==> config.mk <==
export PLATFORM = ihp-sg13g2
export DESIGN_NAME = gate_sweep_driver_flat
export DESIGN_NICKNAME = d
export VERILOG_FILES = /design/src/rtl/gate_sweep_driver_if.sv /design/src/rtl/gate_sweep_driver.sv /design/src/flat_wrapper.sv
export SDC_FILE = /design/constraint.sdc
export NUM_CORES = 1
export LEC_CHECK = 0
export CAP_MARGIN = 20
export CORE_MARGIN = 22
export CORE_UTILIZATION = 40
export CTS_CLUSTER_SIZE = 7
export DETAILED_ROUTE_END_ITERATION = 8
export DONT_BUFFER_PORTS = 1
export GPL_TIMING_DRIVEN = 0
export SLEW_MARGIN = 20
export SYNTH_ARGS = -nofsm -noshare
export SYNTH_HDL_FRONTEND = slang
export SYNTH_SLANG_ARGS = --single-unit
==> constraint.sdc <==
create_clock -name clk -period 2.96 [get_ports clk]
set_clock_uncertainty 0.1 [all_clocks]
set_input_delay 0.148 -clock clk [delete_from_list [all_inputs] [get_ports clk]]
set_output_delay 0.148 -clock clk [all_outputs]
set_load 0.005 [all_outputs]
==> src/rtl/gate_sweep_driver_if.sv <==
`default_nettype none
// ============================================================================
//  Module      : gate_sweep_driver_if
//  Description : Bundle between the gate sweep driver and the lab top level /
//                gate-under-test. master = the sweep driver, slave = the
//                environment that supplies start/op_sel and the DUT outputs.
//  Signals     : start, op_sel[1:0]        run request, expected function
//                dut_out, dut_out_always   the two outputs of the gate DUT
//                drv_in1, drv_in2          stimulus onto the gate DUT
//                busy, done, pass          run status
//                err_count[ERR_W-1:0]      saturating mismatch count
//                err_mask[1:0]             sticky per-output error flags
//  Revision    : 1.0 - initial release
// ============================================================================
interface gate_sweep_driver_if #(
    parameter int ERR_W = 8
);
    logic             start;
    logic [1:0]       op_sel;
    logic             dut_out;
    logic             dut_out_always;
    logic             drv_in1;
    logic             drv_in2;
    logic             busy;
    logic             done;
    logic             pass;
    logic [ERR_W-1:0] err_count;
    logic [1:0]       err_mask;

    modport master (
        input  start, op_sel, dut_out, dut_out_always,
        output drv_in1, drv_in2, busy, done, pass, err_count, err_mask
    );

    modport slave (
        output start, op_sel, dut_out, dut_out_always,
        input  drv_in1, drv_in2, busy, done, pass, err_count, err_mask
    );
endinterface
`default_nettype wire

==> src/rtl/gate_sweep_driver.sv <==
`default_nettype none
// ============================================================================
//  Module      : gate_sweep_driver
//  Description : Sweeps the four input vectors onto a 2-input gate DUT, holds
//                each for SETTLE_CYCLES, samples both DUT outputs, compares
//                against the selected function and reports the result.
//  Ports       : clk    - system clock
//                rst_n  - asynchronous active-low reset
//                bus    - gate_sweep_driver_if.master (handshake, DUT
//                         stimulus/response, status and error reporting)
//  Revision    : 1.0 - initial release
// ============================================================================
module gate_sweep_driver #(
    parameter int SETTLE_CYCLES = 2,   // 1..15
    parameter int NUM_PASSES    = 1,   // 1..255
    parameter int ERR_W         = 8
) (
    input  wire logic            clk,
    input  wire logic            rst_n,
    gate_sweep_driver_if.master  bus
);

    localparam int               c_sum_w       = ERR_W + 1;
    localparam logic [ERR_W-1:0] c_err_max     = '1;
    localparam logic [3:0]       c_settle_last = 4'(SETTLE_CYCLES - 1);
    localparam logic [7:0]       c_pass_last   = 8'(NUM_PASSES - 1);

    typedef enum logic [1:0] {
        S_IDLE   = 2'd0,
        S_DRIVE  = 2'd1,
        S_SAMPLE = 2'd2,
        S_FINISH = 2'd3
    } state_t;

    state_t           r_state,    w_state_nxt;
    logic [1:0]       r_op,       w_op_nxt;
    logic [1:0]       r_vec,      w_vec_nxt;
    logic [7:0]       r_pass_cnt, w_pass_cnt_nxt;
    logic [3:0]       r_settle,   w_settle_nxt;
    logic [1:0]       r_drv,      w_drv_nxt;
    logic             r_busy,     w_busy_nxt;
    logic             r_done,     w_done_nxt;
    logic             r_pass,     w_pass_nxt;
    logic [ERR_W-1:0] r_err_cnt,  w_err_cnt_nxt;
    logic [1:0]       r_err_mask, w_err_mask_nxt;

    logic             w_expected;
    logic             w_mis_c;
    logic             w_mis_a;
    logic [c_sum_w-1:0] w_err_sum;
    logic [ERR_W-1:0] w_err_sat;

    // Expected gate response for the vector currently on the DUT inputs.
    always_comb begin
        w_expected = 1'b0;
        case (r_op)
            2'd0:    w_expected =   r_drv[1] & r_drv[0];
            2'd1:    w_expected =   r_drv[1] | r_drv[0];
            2'd2:    w_expected =   r_drv[1] ^ r_drv[0];
            default: w_expected = ~(r_drv[1] & r_drv[0]);
        endcase
    end

    assign w_mis_c   = (bus.dut_out        != w_expected);
    assign w_mis_a   = (bus.dut_out_always != w_expected);
    // One extra bit of headroom so a two-error step past the top is detected.
    assign w_err_sum = {1'b0, r_err_cnt} + c_sum_w'(w_mis_c) + c_sum_w'(w_mis_a);
    assign w_err_sat = (w_err_sum > {1'b0, c_err_max}) ? c_err_max
                                                        : w_err_sum[ERR_W-1:0];

    always_ff @(posedge clk or negedge rst_n) begin
        if (!rst_n) begin
            r_state    <= S_IDLE;
            r_op       <= 2'd0;
            r_vec      <= 2'd0;
            r_pass_cnt <= 8'd0;
            r_settle   <= 4'd0;
            r_drv      <= 2'd0;
            r_busy     <= 1'b0;
            r_done     <= 1'b0;
            r_pass     <= 1'b0;
            r_err_cnt  <= '0;
            r_err_mask <= 2'd0;
        end else begin
            r_state    <= w_state_nxt;
            r_op       <= w_op_nxt;
            r_vec      <= w_vec_nxt;
            r_pass_cnt <= w_pass_cnt_nxt;
            r_settle   <= w_settle_nxt;
            r_drv      <= w_drv_nxt;
            r_busy     <= w_busy_nxt;
            r_done     <= w_done_nxt;
            r_pass     <= w_pass_nxt;
            r_err_cnt  <= w_err_cnt_nxt;
            r_err_mask <= w_err_mask_nxt;
        end
    end

    // Status flags are registered from the next state, so busy/done line up
    // exactly with the DRIVE/SAMPLE and FINISH cycles.
    always_comb begin
        w_state_nxt    = r_state;
        w_op_nxt       = r_op;
        w_vec_nxt      = r_vec;
        w_pass_cnt_nxt = r_pass_cnt;
        w_settle_nxt   = r_settle;
        w_drv_nxt      = r_drv;
        w_busy_nxt     = r_busy;
        w_done_nxt     = 1'b0;
        w_pass_nxt     = r_pass;
        w_err_cnt_nxt  = r_err_cnt;
        w_err_mask_nxt = r_err_mask;

        case (r_state)
            S_IDLE: begin
                if (bus.start) begin
                    w_op_nxt       = bus.op_sel;
                    w_err_cnt_nxt  = '0;
                    w_err_mask_nxt = 2'd0;
                    w_pass_nxt     = 1'b0;
                    w_vec_nxt      = 2'd0;
                    w_pass_cnt_nxt = 8'd0;
                    w_settle_nxt   = 4'd0;
                    w_drv_nxt      = 2'd0;
                    w_busy_nxt     = 1'b1;
                    w_state_nxt    = S_DRIVE;
                end
            end
            S_DRIVE: begin
                if (r_settle == c_settle_last) begin
                    w_state_nxt = S_SAMPLE;
                end else begin
                    w_settle_nxt = r_settle + 4'd1;
                end
            end
            S_SAMPLE: begin
                w_err_cnt_nxt  = w_err_sat;
                w_err_mask_nxt = r_err_mask | {w_mis_a, w_mis_c};
                w_settle_nxt   = 4'd0;
                if (r_vec != 2'd3) begin
                    w_vec_nxt   = r_vec + 2'd1;
                    w_drv_nxt   = r_vec + 2'd1;
                    w_state_nxt = S_DRIVE;
                end else if (r_pass_cnt != c_pass_last) begin
                    w_vec_nxt      = 2'd0;
                    w_drv_nxt      = 2'd0;
                    w_pass_cnt_nxt = r_pass_cnt + 8'd1;
                    w_state_nxt    = S_DRIVE;
                end else begin
                    w_drv_nxt   = 2'd0;
                    w_busy_nxt  = 1'b0;
                    w_done_nxt  = 1'b1;
                    // Judged on the mask including this final sample.
                    w_pass_nxt  = ((r_err_mask | {w_mis_a, w_mis_c}) == 2'b00);
                    w_state_nxt = S_FINISH;
                end
            end
            default: begin
                // FINISH: start is deliberately not examined here.
                w_state_nxt = S_IDLE;
            end
        endcase
    end

    assign bus.drv_in1   = r_drv[1];
    assign bus.drv_in2   = r_drv[0];
    assign bus.busy      = r_busy;
    assign bus.done      = r_done;
    assign bus.pass      = r_pass;
    assign bus.err_count = r_err_cnt;
    assign bus.err_mask  = r_err_mask;

endmodule
`default_nettype wire

==> src/flat_wrapper.sv <==
// flat-port wrapper written by rule: the top's interface ports become plain ports
module gate_sweep_driver_flat 
#(
    parameter int SETTLE_CYCLES = 2,           
    parameter int NUM_PASSES    = 1,            
    parameter int ERR_W         = 8
)
  (clk, rst_n, bus_start, bus_op_sel, bus_dut_out, bus_dut_out_always, bus_drv_in1, bus_drv_in2, bus_busy, bus_done, bus_pass, bus_err_count, bus_err_mask);
  gate_sweep_driver_if #(.ERR_W(ERR_W)) bus_i ();
  input  wire logic clk;
  input  wire logic rst_n;
  input wire logic [$bits(bus_i.start)-1:0] bus_start;
  input wire logic [$bits(bus_i.op_sel)-1:0] bus_op_sel;
  input wire logic [$bits(bus_i.dut_out)-1:0] bus_dut_out;
  input wire logic [$bits(bus_i.dut_out_always)-1:0] bus_dut_out_always;
  output wire logic [$bits(bus_i.drv_in1)-1:0] bus_drv_in1;
  output wire logic [$bits(bus_i.drv_in2)-1:0] bus_drv_in2;
  output wire logic [$bits(bus_i.busy)-1:0] bus_busy;
  output wire logic [$bits(bus_i.done)-1:0] bus_done;
  output wire logic [$bits(bus_i.pass)-1:0] bus_pass;
  output wire logic [$bits(bus_i.err_count)-1:0] bus_err_count;
  output wire logic [$bits(bus_i.err_mask)-1:0] bus_err_mask;
  assign bus_i.start = bus_start;
  assign bus_i.op_sel = bus_op_sel;
  assign bus_i.dut_out = bus_dut_out;
  assign bus_i.dut_out_always = bus_dut_out_always;
  assign bus_drv_in1 = bus_i.drv_in1;
  assign bus_drv_in2 = bus_i.drv_in2;
  assign bus_busy = bus_i.busy;
  assign bus_done = bus_i.done;
  assign bus_pass = bus_i.pass;
  assign bus_err_count = bus_i.err_count;
  assign bus_err_mask = bus_i.err_mask;
  gate_sweep_driver #(.SETTLE_CYCLES(SETTLE_CYCLES), .NUM_PASSES(NUM_PASSES), .ERR_W(ERR_W)) u_core (.clk(clk), .rst_n(rst_n), .bus(bus_i));
endmodule
Word-level counts from Yosys, hierarchy flattened. Cells that the tools add are included.

Flip-flop bits (word level): 33. Word-level logic and storage cells: 83.

Add/sub/neg operators: 5. Magnitude comparators: 1. Equality and inequality tests: 15. Muxes and demuxes: 33. Bitwise operators: 5. Reduce and logical (&&, ||, !) cells: 13.

Operators with widths (count): $mux W8 (4); $pmux W8 S2 (2); $mux W2 (8); $pmux W2 S2 (3); $pmux W4 S3 (1); $ne A2 B2 Y1 const B (5); $add A8 B1 Y9 (1); $add A9 B1 Y9 (1); $gt A9 B8 Y1 const B (1); $mux W1 (9); $add A8 B1 Y8 const B (1); $mux W4 (2); $reduce_and A4 Y1 (2); $reduce_bool A8 Y1 (1); $logic_not A2 Y1 (3); $pmux W2 S3 (1); $reduce_and A2 Y1 (3); $reduce_and A3 Y1 (2); $add A4 B1 Y4 const B (1); $eq A2 B1 Y1 const B (2); $eq A2 B2 Y1 const B (2); $eq A4 B1 Y1 const B (1); $ne A2 B1 Y1 const B (2); $pmux W1 S2 (2); other kinds (11) (12).

Logic depth before layout (Yosys ltp). Gate-level depths: netlist of run 1.

Word-level depth: 9. Gate-level depth with buffers: 8.

Worst setup path after synthesis of run 1. OpenSTA, ideal clock, no wires.

Kind: reg2reg. From: register u_core.r_op[1]. To: register u_core.r_err_cnt[3] (netlist: u_core.bus.err_count[3]). Setup time: 0.138 ns. Arrival time: 0.975 ns. Path slack: 1.747 ns. Stages on the path, launching flop included: 9. Path buffers: 2. Clock period less this slack: 1.213 ns. Cells stage by stage: dfrbpq_1 -> buf_8 -> or2_2 -> a21oi_1 -> nor3_1 -> o21ai_1 -> buf_4 -> nand4_1 -> a221oi_1.

Word-level cells in the longest chain between the ends: 8. Elaborated cells on any way between the ends: 11. Those cells by class: add/sub (2); order compare (1); eq/ne (4); mux (3); reduce/logical (1).

Ends and longest elaborated chain: start, declared (line gate_sweep_driver.sv:36) `logic [1:0] r_op, w_op_nxt;`; start signal, assigned (line gate_sweep_driver.sv:86) `r_op <= w_op_nxt;`; $eq A2 B2 Y1, or another cell as far along (line gate_sweep_driver.sv:56) `case (r_op)`; $pmux W1 S3 * (line gate_sweep_driver.sv:56); $ne A1 B1 Y1 (line gate_sweep_driver.sv:64) `assign w_mis_c = (bus.dut_out != w_expected);`; $add A8 B1 Y9 (line gate_sweep_driver.sv:67) `assign w_err_sum = {1'b0, r_err_cnt} + c_sum_w'(w_mis_c) + c_sum_w'(w_mis_a);`; $add A9 B1 Y9 * (line gate_sweep_driver.sv:67); $gt A9 B8 Y1 (line gate_sweep_driver.sv:68) `assign w_err_sat = (w_err_sum > {1'b0, c_err_max}) ? c_err_max`; $mux W8 * (line gate_sweep_driver.sv:68); $pmux W8 S2 * (line gate_sweep_driver.sv:114) `case (r_state)`; end signal, assigned (line gate_sweep_driver.sv:94) `r_err_cnt <= w_err_cnt_nxt;`; end, declared (line gate_sweep_driver.sv:44) `logic [ERR_W-1:0] r_err_cnt, w_err_cnt_nxt;`.

Mark *: on every way between the ends. The rest lies on a longest branch, timed or not. A chain may end at the register's enable or synchronous reset.

Worst setup path after layout of run 1. Same ends and word-level chain as after synthesis.

==> impl_metrics.csv, run 1 <==
group,metric,value,unit
status,status,"finished, final reports clean",
sta,report.final.setup_viol,0,
logic_synthesis,mappedNetlistNets,205,
sta,hold_violations,0,
worst_hold_path,min-delay-start,"bus_start",
clock_tree,cts.repair.resized,0,
route,dr_total_vias,1418,
die,placeableCoreArea,7890,sq um
global_routing,grt.metal4_usage,0,
final_layout,layout.area.seq,1620,sq um
worst_setup_path,crit_path_top_delay_cell,"sg13g2_dfrbpq_1",
die,start_util,0.420,
sta,grt_setup_unrepaired,"false",
route,drt_wl_total,5.72,mm
final_layout,fillCellCount,461,
global_routing,antenna_violations_before_repair,0,
global_routing,global_route.usage.metal3,0.0676,
clock_tree,clkTransAtPathRegs,0.04,ns
worst_setup_path,cpLargestDelayFamily,"buffers and inverters",
run,max_cap_viols,0,
worst_hold_path,end_point_of_the_most_critical_hold_path,"u_core.bus.err_mask[0]$_DFFE_PN0P_",
die,taps,0,
global_routing,grt_use_metal2,0.117,
final_layout,final_core_util,0.457,
global_routing,largest_net_degree_at_the_start_of_global_routing,34,
worst_setup_path,crit_top_cell,"sg13g2_buf_1",
global_routing,grt_pass1_vias,1431,
pwr,total_power,1020,uW
sta,min_period,1.69,ns
final_layout,most-common-layout-cells,"sg13g2_dfrbpq_1 (33), sg13g2_inv_1 (19), sg13g2_nand2_1 (18)",
global_routing,track_usage,0.0446,
final_layout,mostFrequentLayoutCell,"sg13g2_dfrbpq_1",
clock_tree,numCtsBuffers,9,
worst_setup_path,ff2ff_path_depth,10,
global_routing,grt_overflow_total,0,
route,route.antenna.remaining_nets,0,
worst_setup_path,path_class,"reg2reg",
place,dp_hpwl,3.95,mm
route,firstDrtPassIters,4,
pwr,irDropWorstVdd,1.50,mV
global_routing,global_route_wire_length_before_repair,8.83,mm
worst_setup_path,worst-endpoint-arrival,1.67,ns
sta,drv_slew,0,
logic_synthesis,yosysTopAreaCell,"sg13g2_dfrbpq_1",
logic_synthesis,synth_cell_types,33,
die,die_w,135,um
worst_setup_path,timing.critical_path.cells,"buf_8, buf_1, nor2_1, nor4_1, nor3_1, o21ai_1, buf_4, buf_1, nand4_1, a221oi_1",
worst_setup_path,required,2.94,ns
worst_setup_path,worst_setup_path_start_kind,"flop",
sta,pins_over_their_fanout_limit,0,
clock_tree,postCtsSetupRepairBufs,0,
sta,tcrit_tclk_final,0.571,
worst_setup_path,timing.critical_path.slowest_cell_delay,0.19,ns
logic_synthesis,seq_area_frac_synth,0.488,
worst_setup_path,timing.critical_path.to_type,"flop",
logic_synthesis,netlist.area_leader.share,0.488,
clock_tree,worst_skew_pair.late_latency,0.23,ns
clock_tree,ctsRootBufferMaster,"sg13g2_buf_4",
worst_setup_path,worst-r2r-setup-slack,1.27,ns
worst_setup_path,cp_max_fo,8,
logic_synthesis,ys.flop_type,"sg13g2_dfrbpq_1",
final_layout,layout-drive-gt1-share,0.0925,
place,dpl-instance-area,3350,sq um
worst_setup_path,r2r_end,"u_core.bus.err_count[3]$_DFFE_PN0P_",
place,final_weighted_congestion_in_routability_driven_placement,0.476,
logic_synthesis,postSynthCellCount,198,
sta,setup_tns,0,ns
die,design.portCount,22,
worst_hold_path,holdPathStages,3,
pwr,cellPowerDensity,283,nW/um^2
final_layout,num-nets-final,229,
sta,worst-slew-pin-transition,0.300,ns
clock_tree,cts_buffer_depth,2,
global_routing,grt-busiest-layer,"Metal2",
final_layout,diodes,0,
worst_setup_path,critical_path.n_buffers_inverters,4,
clock_tree,postCtsHoldBufs,3,
logic_synthesis,synth_top_cells_by_area,"sg13g2_dfrbpq_1 (49%), sg13g2_o21ai_1 (4.4%), sg13g2_nand2_1 (3.9%)",
place,portBuffers,0,
clock_tree,clock_sinks,33,
die,floorplan.die_area,18200,sq um
pwr,power.static_leakage,0.287,uW
worst_hold_path,hold_class,"in2reg",
die,die_y,135,um
logic_synthesis,ys_seq_elements,33,
clock_tree,cts_tree,"done",
final_layout,design_area,3600,sq um
route,first_iter_violations,37,
sta,max_freq,0.592,GHz
worst_setup_path,worst_r2r_startpoint,"u_core.r_op[1]$_DFFE_PN0P_",
clock_tree,clock_tree.htree_level_count,3,
route,wl_per_cell,25.2,um
sta,hold_ws,0.0304,ns
logic_synthesis,total_standard_cell_area_after_synthesis,3310,sq um
final_layout,multiInputGateArea,1470,sq um
sta,max_slew_margin,0.880,
final_layout,syn2layout_area_growth,8.76,%
route,route.detailed.drc,0,
die,floorplan.rows,23,
logic_synthesis,synth.yosys.warnings,1,
logic_synthesis,avgSynthCellArea,16.7,sq um
route,drt-vias-per-instance,6.25,
==> how the worst max path moves through the flow <==
| stage | startpoint | end | slack [ns] | cells after the start |
|---|---|---|---|---|
| CTS | u_core.r_op[1]$_DFFE_PN0P_ | u_core.bus.err_count[3]$_DFFE_PN0P_ | 1.26 | 10 |
| finish | u_core.r_op[1]$_DFFE_PN0P_ | u_core.bus.err_count[3]$_DFFE_PN0P_ | 1.27 | 10 |
| floorplan | u_core.r_op[1]$_DFFE_PN0P_ | u_core.bus.err_count[3]$_DFFE_PN0P_ | 1.75 | 8 |
| global route | u_core.r_op[1]$_DFFE_PN0P_ | u_core.bus.err_count[3]$_DFFE_PN0P_ | 1.11 | 10 |
| global placement | u_core.r_drv[0]$_DFFE_PN0P_ | u_core.bus.err_count[3]$_DFFE_PN0P_ | 1.56 | 7 |
| detailed placement | u_core.r_op[1]$_DFFE_PN0P_ | u_core.bus.err_count[3]$_DFFE_PN0P_ | 1.28 | 10 |
==> registers in the layout, summed over array words and instances, names as in the netlist <==
name                  cells
u_core.r_pass_cnt         8
u_core.r_vec              2
u_core.bus.busy           1
u_core.r_state            2
u_core.bus.err_count      8
u_core.bus.err_mask       2
u_core.bus.done           1
u_core.r_drv              2
u_core.r_settle           4
u_core.bus.pass           1
u_core.r_op               2
==> worst register-to-register path, stage delays in order (launching register included) <==
cell             delay [ns]
sg13g2_dfrbpq_1        0.19
sg13g2_buf_8           0.07
sg13g2_buf_1           0.15
sg13g2_nor2_1          0.11
sg13g2_nor4_1          0.15
sg13g2_nor3_1          0.07
sg13g2_o21ai_1         0.13
sg13g2_buf_4           0.13
sg13g2_buf_1           0.15
sg13g2_nand4_1         0.15
sg13g2_a221oi_1        0.16
==> cells in the mapped netlist, types with 2 or more instances <==
library cell     instances
sg13g2_a21o_1            5
sg13g2_a21oi_1          11
sg13g2_a221oi_1          7
sg13g2_a22oi_1           2
sg13g2_and2_1            4
sg13g2_and4_1            2
sg13g2_buf_1             4
sg13g2_buf_8             3
sg13g2_dfrbpq_1         33
sg13g2_inv_1            12
sg13g2_mux2_1            2
sg13g2_mux2_2            2
sg13g2_nand2_1          18
sg13g2_nand2b_1          6
sg13g2_nand3_1          12
sg13g2_nand3b_1          3
sg13g2_nand4_1           2
sg13g2_nor2_1           14
sg13g2_nor2b_1           4
sg13g2_nor3_1           10
sg13g2_nor4_1            4
sg13g2_o21ai_1          16
sg13g2_or2_1             2
sg13g2_xnor2_1           3
sg13g2_xor2_1            9
==> layer usage <==
layer | vias to the layer above | wire length [um]
Metal4 | 0 | 62
Metal5 | - | 0
Metal1 | 768 | -
Metal3 | 14 | 2510
Metal2 | 636 | 3150
==> power breakdown <==
part | switching (uW) | internal (uW) | total (uW)
logic | 53.4 | 48.0 | 101
clock network | 112 | 118 | 231
registers | 35.2 | 652 | 687
total | 201 | 818 | 1020
==> cell families (layout without fill, tap and decap cells) <==
group                     after synthesis  count (layout)  share of synthesized area
and+or+nand+nor                        86              86                      0.234
buffers and inverters                  21              50                     0.0679
muxes                                   4               4                     0.0230
xor gates and xnor gates               12              12                     0.0526
AOI/OAI and AO/OA                      42              42                      0.135
DFF                                    33              33                      0.488
==> metrics by stage <==
stage / instances / setup WS (ns)
global placement: 198 / 1.56
detailed placement: 203 / 1.28
finish: 227 / 1.27
CTS: 222 / 1.26
floorplan: 198 / 1.75
global route: 227 / 1.11
==> area by class of cell <==
cell class              instances  share of cell area
multi-input cells             144               0.408
repair buffers                 13              0.0337
clock inverters                 7              0.0106
plain buffers                   9              0.0443
flip-flops and latches         33               0.449
inverters                      12              0.0181
clock buffers                   9              0.0363
(Power assumes the default switching activity.)
==> run 2, diff against run 1 <==
==> constraint.sdc (replaced) <==
create_clock -name clk -period 1.54 [get_ports clk]
set_clock_uncertainty 0.1 [all_clocks]
set_input_delay 0.077 -clock clk [delete_from_list [all_inputs] [get_ports clk]]
set_output_delay 0.077 -clock clk [all_outputs]
set_load 0.005 [all_outputs]
==> run 2 against run 1 <==
  * Utilization grew 0.87 points
  * Combinational power increased by 100%
  * Non-clock buffer count is 2 higher
  * Wire length grew 2.6%
  * Via count grew 1.9%
  * Sequential share of layout area shrank 0.79 points
  * Clock power increased by 92%
  * Largest cell class unchanged
==> impl_metrics.csv, run 2 (synthesis gave the netlist of run 1 again) <==
group,metric,value,unit
die,die_w,135,um
pwr,irDropWorstVdd,3.20,mV
final_layout,num-nets-final,231,
die,floorplan.rows,23,
die,design.portCount,22,
route,first_iter_violations,28,
die,die_y,135,um
die,floorplan.die_area,18200,sq um
clock_tree,cts_tree,"done",
worst_setup_path,timing.critical_path.to_type,"flop",
sta,tcrit_tclk_final,0.948,
sta,pins_over_their_fanout_limit,0,
status,status,"finished, final reports clean",
route,drt-vias-per-instance,6.31,
final_layout,fillCellCount,458,
route,maxUsedRoutingLayer,"Metal4",
die,placeableCoreArea,7890,sq um
place,dp_hpwl,3.95,mm
place,dpl-instance-area,3350,sq um
sta,drv_slew,0,
final_layout,most-common-layout-cells,"sg13g2_dfrbpq_1 (32), sg13g2_inv_1 (19), sg13g2_nand2_1 (18)",
worst_setup_path,timing.critical_path.slowest_cell_delay,0.38,ns
pwr,cellPowerDensity,536,nW/um^2
global_routing,largest_net_degree_at_the_start_of_global_routing,34,
worst_setup_path,worst-r2r-setup-slack,0.08,ns
worst_setup_path,r2r_end,"u_core.bus.err_mask[0]$_DFFE_PN0P_",
route,route.antenna.remaining_nets,0,
global_routing,track_usage,0.0450,
route,dr_wl_metal4,86,um
route,wl_metal2,3.25,mm
worst_setup_path,cp_max_fo,8,
run,max_cap_viols,0,
clock_tree,ctsRootBufferMaster,"sg13g2_buf_4",
sta,max_slew_margin,0.874,
worst_hold_path,holdPathStages,4,
sta,max_freq,0.685,GHz
route,dr_total_vias,1445,
global_routing,grt_overflow_total,0,
worst_setup_path,required,1.54,ns
worst_hold_path,hold_class,"in2reg",
global_routing,global_route_wire_length_before_repair,8.92,mm
place,dp_worst_setup_slack,-0.136,ns
route,drt_wl_total,5.87,mm
clock_tree,worst_skew_pair.late_latency,0.23,ns
worst_hold_path,end_point_of_the_most_critical_hold_path,"u_core.bus.err_mask[1]$_DFFE_PN0P_",
worst_hold_path,min-delay-start,"bus_dut_out_always",
die,start_util,0.420,
worst_setup_path,crit_path_top_delay_cell,"sg13g2_dlygate4sd3_1",
route,firstDrtPassIters,4,
global_routing,grt_pass1_vias,1446,
worst_setup_path,timing.critical_path.cells,"buf_4, a21o_1, nand3b_1, a21oi_1, xnor2_1, o21ai_1, dlygate4sd3_1",
sta,worst-slew-pin-transition,0.316,ns
clock_tree,clkTransAtPathRegs,0.04,ns
sta,min_period,1.46,ns
worst_setup_path,path_class,"reg2reg",
route,metal3_wirelength,2.53,mm
global_routing,antenna_violations_before_repair,0,
worst_setup_path,ff2ff_path_depth,7,
place,final_weighted_congestion_in_routability_driven_placement,0.476,
final_layout,mostFrequentLayoutCell,"sg13g2_dfrbpq_1",
sta,timing.final.ws_setup,0.0808,ns
worst_setup_path,worst_setup_path_start_kind,"flop",
route,wl_per_cell,25.6,um
die,taps,0,
sta,report.final.setup_viol,0,
worst_setup_path,worst-endpoint-arrival,1.46,ns
clock_tree,clock_tree.htree_level_count,3,
final_layout,design_area,3670,sq um
final_layout,syn2layout_area_growth,10.8,%
final_layout,diodes,0,
clock_tree,cts_buffer_depth,2,
pwr,power.static_leakage,0.284,uW
worst_setup_path,worst_r2r_startpoint,"u_core.r_drv[0]$_DFFE_PN0P_",
clock_tree,numCtsBuffers,9,
place,portBuffers,0,
sta,hold_violations,0,
clock_tree,clock_sinks,33,
final_layout,layout-drive-gt1-share,0.122,
route,route.detailed.drc,0,
[run 2: layout make-up]
class	count	area (sq um)	area share
Inverter	12	65.3	0.0178
Clock inverter	7	38.1	0.0104
Clock buffer	9	131	0.0356
Multi-Input combinational cell	144	1500	0.410
Sequential cell	33	1620	0.441
Buffer	7	122	0.0331
Timing Repair Buffer	17	194	0.0529
[run 2: worst max path at each step]
stage                                     start                             endpoint  slack [ns]  depth (start not counted)
floorplan            u_core.r_op[1]$_DFFE_PN0P_  u_core.bus.err_count[3]$_DFFE_PN0P_        0.33                          8
CTS                  u_core.r_op[1]$_DFFE_PN0P_  u_core.bus.err_count[3]$_DFFE_PN0P_        0.01                          9
finish              u_core.r_drv[0]$_DFFE_PN0P_   u_core.bus.err_mask[0]$_DFFE_PN0P_        0.08                          7
detailed placement   u_core.r_op[1]$_DFFE_PN0P_  u_core.bus.err_count[3]$_DFFE_PN0P_       -0.14                         10
global route        u_core.r_drv[0]$_DFFE_PN0P_  u_core.bus.err_count[3]$_DFFE_PN0P_       -0.02                          8
global placement    u_core.r_drv[0]$_DFFE_PN0P_  u_core.bus.err_count[3]$_DFFE_PN0P_        0.14                          7
[run 2: per-layer routing]
metal	vias to the layer above	global-route usage
Metal3	20	0.0678
Metal5	-	0
Metal1	773	-
Metal4	0	0
Metal2	652	0.119
[run 2: stage by stage]
step | hold slack, ns | utilization | TNS [ns] | total power, uW | instances
detailed placement | 0.0978 | 0.425 | -0.502 | 1520 | 203
floorplan | 0.0740 | - | 0 | 1460 | 198
CTS | 0.0285 | 0.456 | 0 | 1980 | 224
finish | 0.0432 | 0.466 | 0 | 1970 | 229
global route | 0.0334 | 0.466 | -0.0190 | 2050 | 229
global placement | 0.0990 | 0.420 | 0 | 1510 | 198
[run 2: where the power goes]
| part | total, uW | switching, uW | internal [uW] |
|---|---|---|---|
| logic | 203 | 109 | 94.1 |
| clock network | 443 | 216 | 227 |
| registers | 1320 | 68.3 | 1250 |
[run 2: critical path: cells and delay by family, from the launching register on]
| kind | cells | cell delay [ns] |
|---|---|---|
| buffers and inverters | 2 | 0.50 |
| AND/OR/NAND/NOR | 1 | 0.10 |
| AO/OA/AOI/OAI | 3 | 0.32 |
| XOR/XNOR | 1 | 0.12 |
| flip-flops | 1 | 0.21 |
[run 2: timing repair]
| action | CTS | global route |
|---|---|---|
| pin swaps | 2 | 5 |
| hold buffers | 5 | 0 |
| resized for setup | 3 | 9 |
| hold endpoints to repair | 37 | 0 |
| setup buffers | 1 | 1 |
| endpoints found under the setup margin | 7 | 7 |
| gates cloned | 0 | 0 |
==> run 3, diff against run 2 <==
--- a/config.mk
+++ b/config.mk
@@ -11,7 +11,6 @@
 export CTS_CLUSTER_SIZE = 7
 export DETAILED_ROUTE_END_ITERATION = 8
 export DONT_BUFFER_PORTS = 1
-export GPL_TIMING_DRIVEN = 0
 export SLEW_MARGIN = 20
 export SYNTH_ARGS = -nofsm -noshare
 export SYNTH_HDL_FRONTEND = slang
==> run 3 against run 2 <==
  * Global-route usage rose by 0.062 points
  * Utilization fell by 1.0 points
  * Largest cell class unchanged
  * Sequential cell count did not move
  * Final area fell by 2.2%
  * Critical path depth fell by 1
  * Worst setup slack improved by 0.030 ns
==> impl_metrics.csv, run 3 (synthesis gave the netlist of run 1 again) <==
group,metric,value,unit
final_layout,layout.area.seq,1620,sq um
clock_tree,cts.repair.resized,0,
worst_setup_path,required,1.55,ns
worst_setup_path,ff2ff_path_depth,6,
final_layout,most-common-layout-cells,"sg13g2_dfrbpq_1 (33), sg13g2_inv_1 (19), sg13g2_nand2_1 (18), sg13g2_buf_1 (18), sg13g2_o21ai_1 (16)",
sta,min_period,1.43,ns
sta,worst-slew-pin-transition,0.426,ns
route,route.antenna.remaining_nets,0,
route,firstDrtPassIters,4,
clock_tree,clock_tree.htree_level_count,3,
worst_setup_path,critical_path.n_buffers_inverters,1,
global_routing,grt_overflow_total,0,
final_layout,num-nets-final,233,
worst_setup_path,timing.critical_path.slowest_cell_delay,0.38,ns
worst_setup_path,worst-endpoint-arrival,1.44,ns
route,wl_metal2,2.99,mm
clock_tree,clock_sinks,33,
worst_setup_path,r2r_end,"u_core.bus.err_mask[0]$_DFFE_PN0P_",
die,die_y,135,um
clock_tree,ctsRootBufferMaster,"sg13g2_buf_4",
route,route.detailed.drc,0,
global_routing,largest_net_degree_at_the_start_of_global_routing,34,
global_routing,track_usage,0.0456,
die,design.portCount,22,
route,dr_wl_metal4,101,um
final_layout,fillCellCount,461,
sta,grt_setup_unrepaired,"false",
worst_setup_path,path_class,"reg2reg",
place,place.detailed.instances,202,
route,drt_wl_total,5.78,mm
route,first_iter_violations,50,
die,taps,0,
clock_tree,worst_skew_pair.late_latency,0.23,ns
pwr,irDropWorstVdd,4.55,mV
worst_setup_path,worst-r2r-setup-slack,0.11,ns
status,status,"finished, final reports clean",
worst_setup_path,worst_r2r_startpoint,"u_core.r_op[1]$_DFFE_PN0P_",
route,dr_total_vias,1444,
final_layout,mostFrequentLayoutCell,"sg13g2_dfrbpq_1",
die,die_w,135,um
sta,setup_tns,0,ns
sta,report.final.setup_viol,0,
clock_tree,numCtsBuffers,9,
worst_setup_path,cpLargestDelayFamily,"buffers and inverters",
sta,max_freq,0.700,GHz
pwr,power.static_leakage,0.287,uW
worst_setup_path,worst_setup_path_start_kind,"flop",
run,max_cap_viols,0,
clock_tree,cts_tree,"done",
final_layout,layout-drive-gt1-share,0.0736,
sta,max_slew_margin,0.830,
route,drt-vias-per-instance,6.25,
worst_setup_path,timing.critical_path.cells,"a21o_1, nand3b_1, a21oi_1, xnor2_1, o21ai_1, dlygate4sd3_1",
worst_hold_path,hold_class,"in2reg",
sta,tcrit_tclk_final,0.928,
die,floorplan.die_area,18200,sq um
pwr,cellPowerDensity,548,nW/um^2
global_routing,antenna_violations_before_repair,0,
sta,drv_slew,0,
worst_setup_path,cp_max_fo,8,
die,start_util,0.420,
final_layout,finalNonFillerCells,231,
place,dp_hpwl,4.01,mm
sta,pins_over_their_fanout_limit,0,
worst_hold_path,end_point_of_the_most_critical_hold_path,"u_core.bus.err_count[0]$_DFFE_PN0P_",
die,placeableCoreArea,7890,sq um
place,portBuffers,0,
worst_setup_path,timing.critical_path.to_type,"flop",
final_layout,syn2layout_area_growth,8.38,%
final_layout,multiInputGateArea,1470,sq um
route,wl_per_cell,25.0,um
die,floorplan.rows,23,
route,metal3_wirelength,2.69,mm
worst_setup_path,crit_path_top_delay_cell,"sg13g2_dlygate4sd3_1",
global_routing,grt_pass1_vias,1486,
clock_tree,clkTransAtPathRegs,0.04,ns
final_layout,diodes,0,
clock_tree,cts_buffer_depth,2,
worst_hold_path,holdPathStages,4,
worst_hold_path,min-delay-start,"bus_dut_out_always",
global_routing,global_route_wire_length_before_repair,9.00,mm
place,final_weighted_congestion_in_routability_driven_placement,0.476,
sta,hold_violations,0,
==> run 3: cell types whose count changed in the layout (fill, tap and decap cells not counted), moves of 2 or more <==
cell / change
sg13g2_dlygate4sd3_1: +2
sg13g2_nor3_1: +2
sg13g2_nor3_2: -2
sg13g2_buf_8: -2
sg13g2_buf_1: +5
==> run 3: per-layer routing <==
metal   share of wire  track usage  vias to the layer above
Metal4          0.017            0                        0
Metal5              0            0                        -
Metal3           0.47       0.0778                       18
Metal1              -            -                      779
Metal2           0.52        0.108                      647
==> run 3: timing repair <==
action	in CTS	in global routing
hold buffers	7	0
setup buffers	0	1
setup endpoints to repair	0	5
hold endpoints to repair	38	0
==> run 3: stage by stage <==
step	instance area [sq um]	power (uW)	hold WS, ns	utilization	worst slack, ns
floorplan	3310	1460	0.0740	-	0.327
global placement	3250	1500	0.0986	0.412	0.101
detailed placement	3250	1510	0.0975	0.412	0.0699
CTS	3530	1970	0.0321	0.448	0.0477
global route	3590	2050	0.0426	0.455	0.0154
finish	3590	1970	0.0328	0.455	0.111
==> run 3: worst min-delay path, stage by stage <==
cell	delay (ns)
sg13g2_xnor2_1	0.08
sg13g2_a21oi_1	0.06
sg13g2_nor2_1	0.06
sg13g2_nor3_1	0.04
==> run 3: how the worst max path moves through the flow <==
| stage | start | endpoint | slack, ns | depth (start not counted) |
|---|---|---|---|---|
| detailed placement | u_core.r_op[1]$_DFFE_PN0P_ | u_core.bus.err_count[3]$_DFFE_PN0P_ | 0.07 | 6 |
| global placement | u_core.r_op[1]$_DFFE_PN0P_ | u_core.bus.err_count[6]$_DFFE_PN0P_ | 0.10 | 7 |
| CTS | u_core.r_op[1]$_DFFE_PN0P_ | u_core.bus.err_count[6]$_DFFE_PN0P_ | 0.05 | 7 |
| finish | u_core.r_op[1]$_DFFE_PN0P_ | u_core.bus.err_mask[0]$_DFFE_PN0P_ | 0.11 | 6 |
| global route | u_core.r_op[1]$_DFFE_PN0P_ | u_core.bus.err_mask[0]$_DFFE_PN0P_ | 0.02 | 6 |
| floorplan | u_core.r_op[1]$_DFFE_PN0P_ | u_core.bus.err_count[3]$_DFFE_PN0P_ | 0.33 | 8 |
==> run 3: final cells by class <==
class | instances | share of cell area
Timing Repair Buffer | 26 | 0.0748
Sequential cell | 33 | 0.450
Clock inverter | 7 | 0.0106
Clock buffer | 9 | 0.0364
Inverter | 12 | 0.0182
Multi-Input combinational cell | 144 | 0.410
==> run 3: power by group <==
part | internal [uW] | switching [uW]
clock network | 227 | 217
registers | 1250 | 71.9
logic | 97.0 | 99.8
total | 1580 | 389
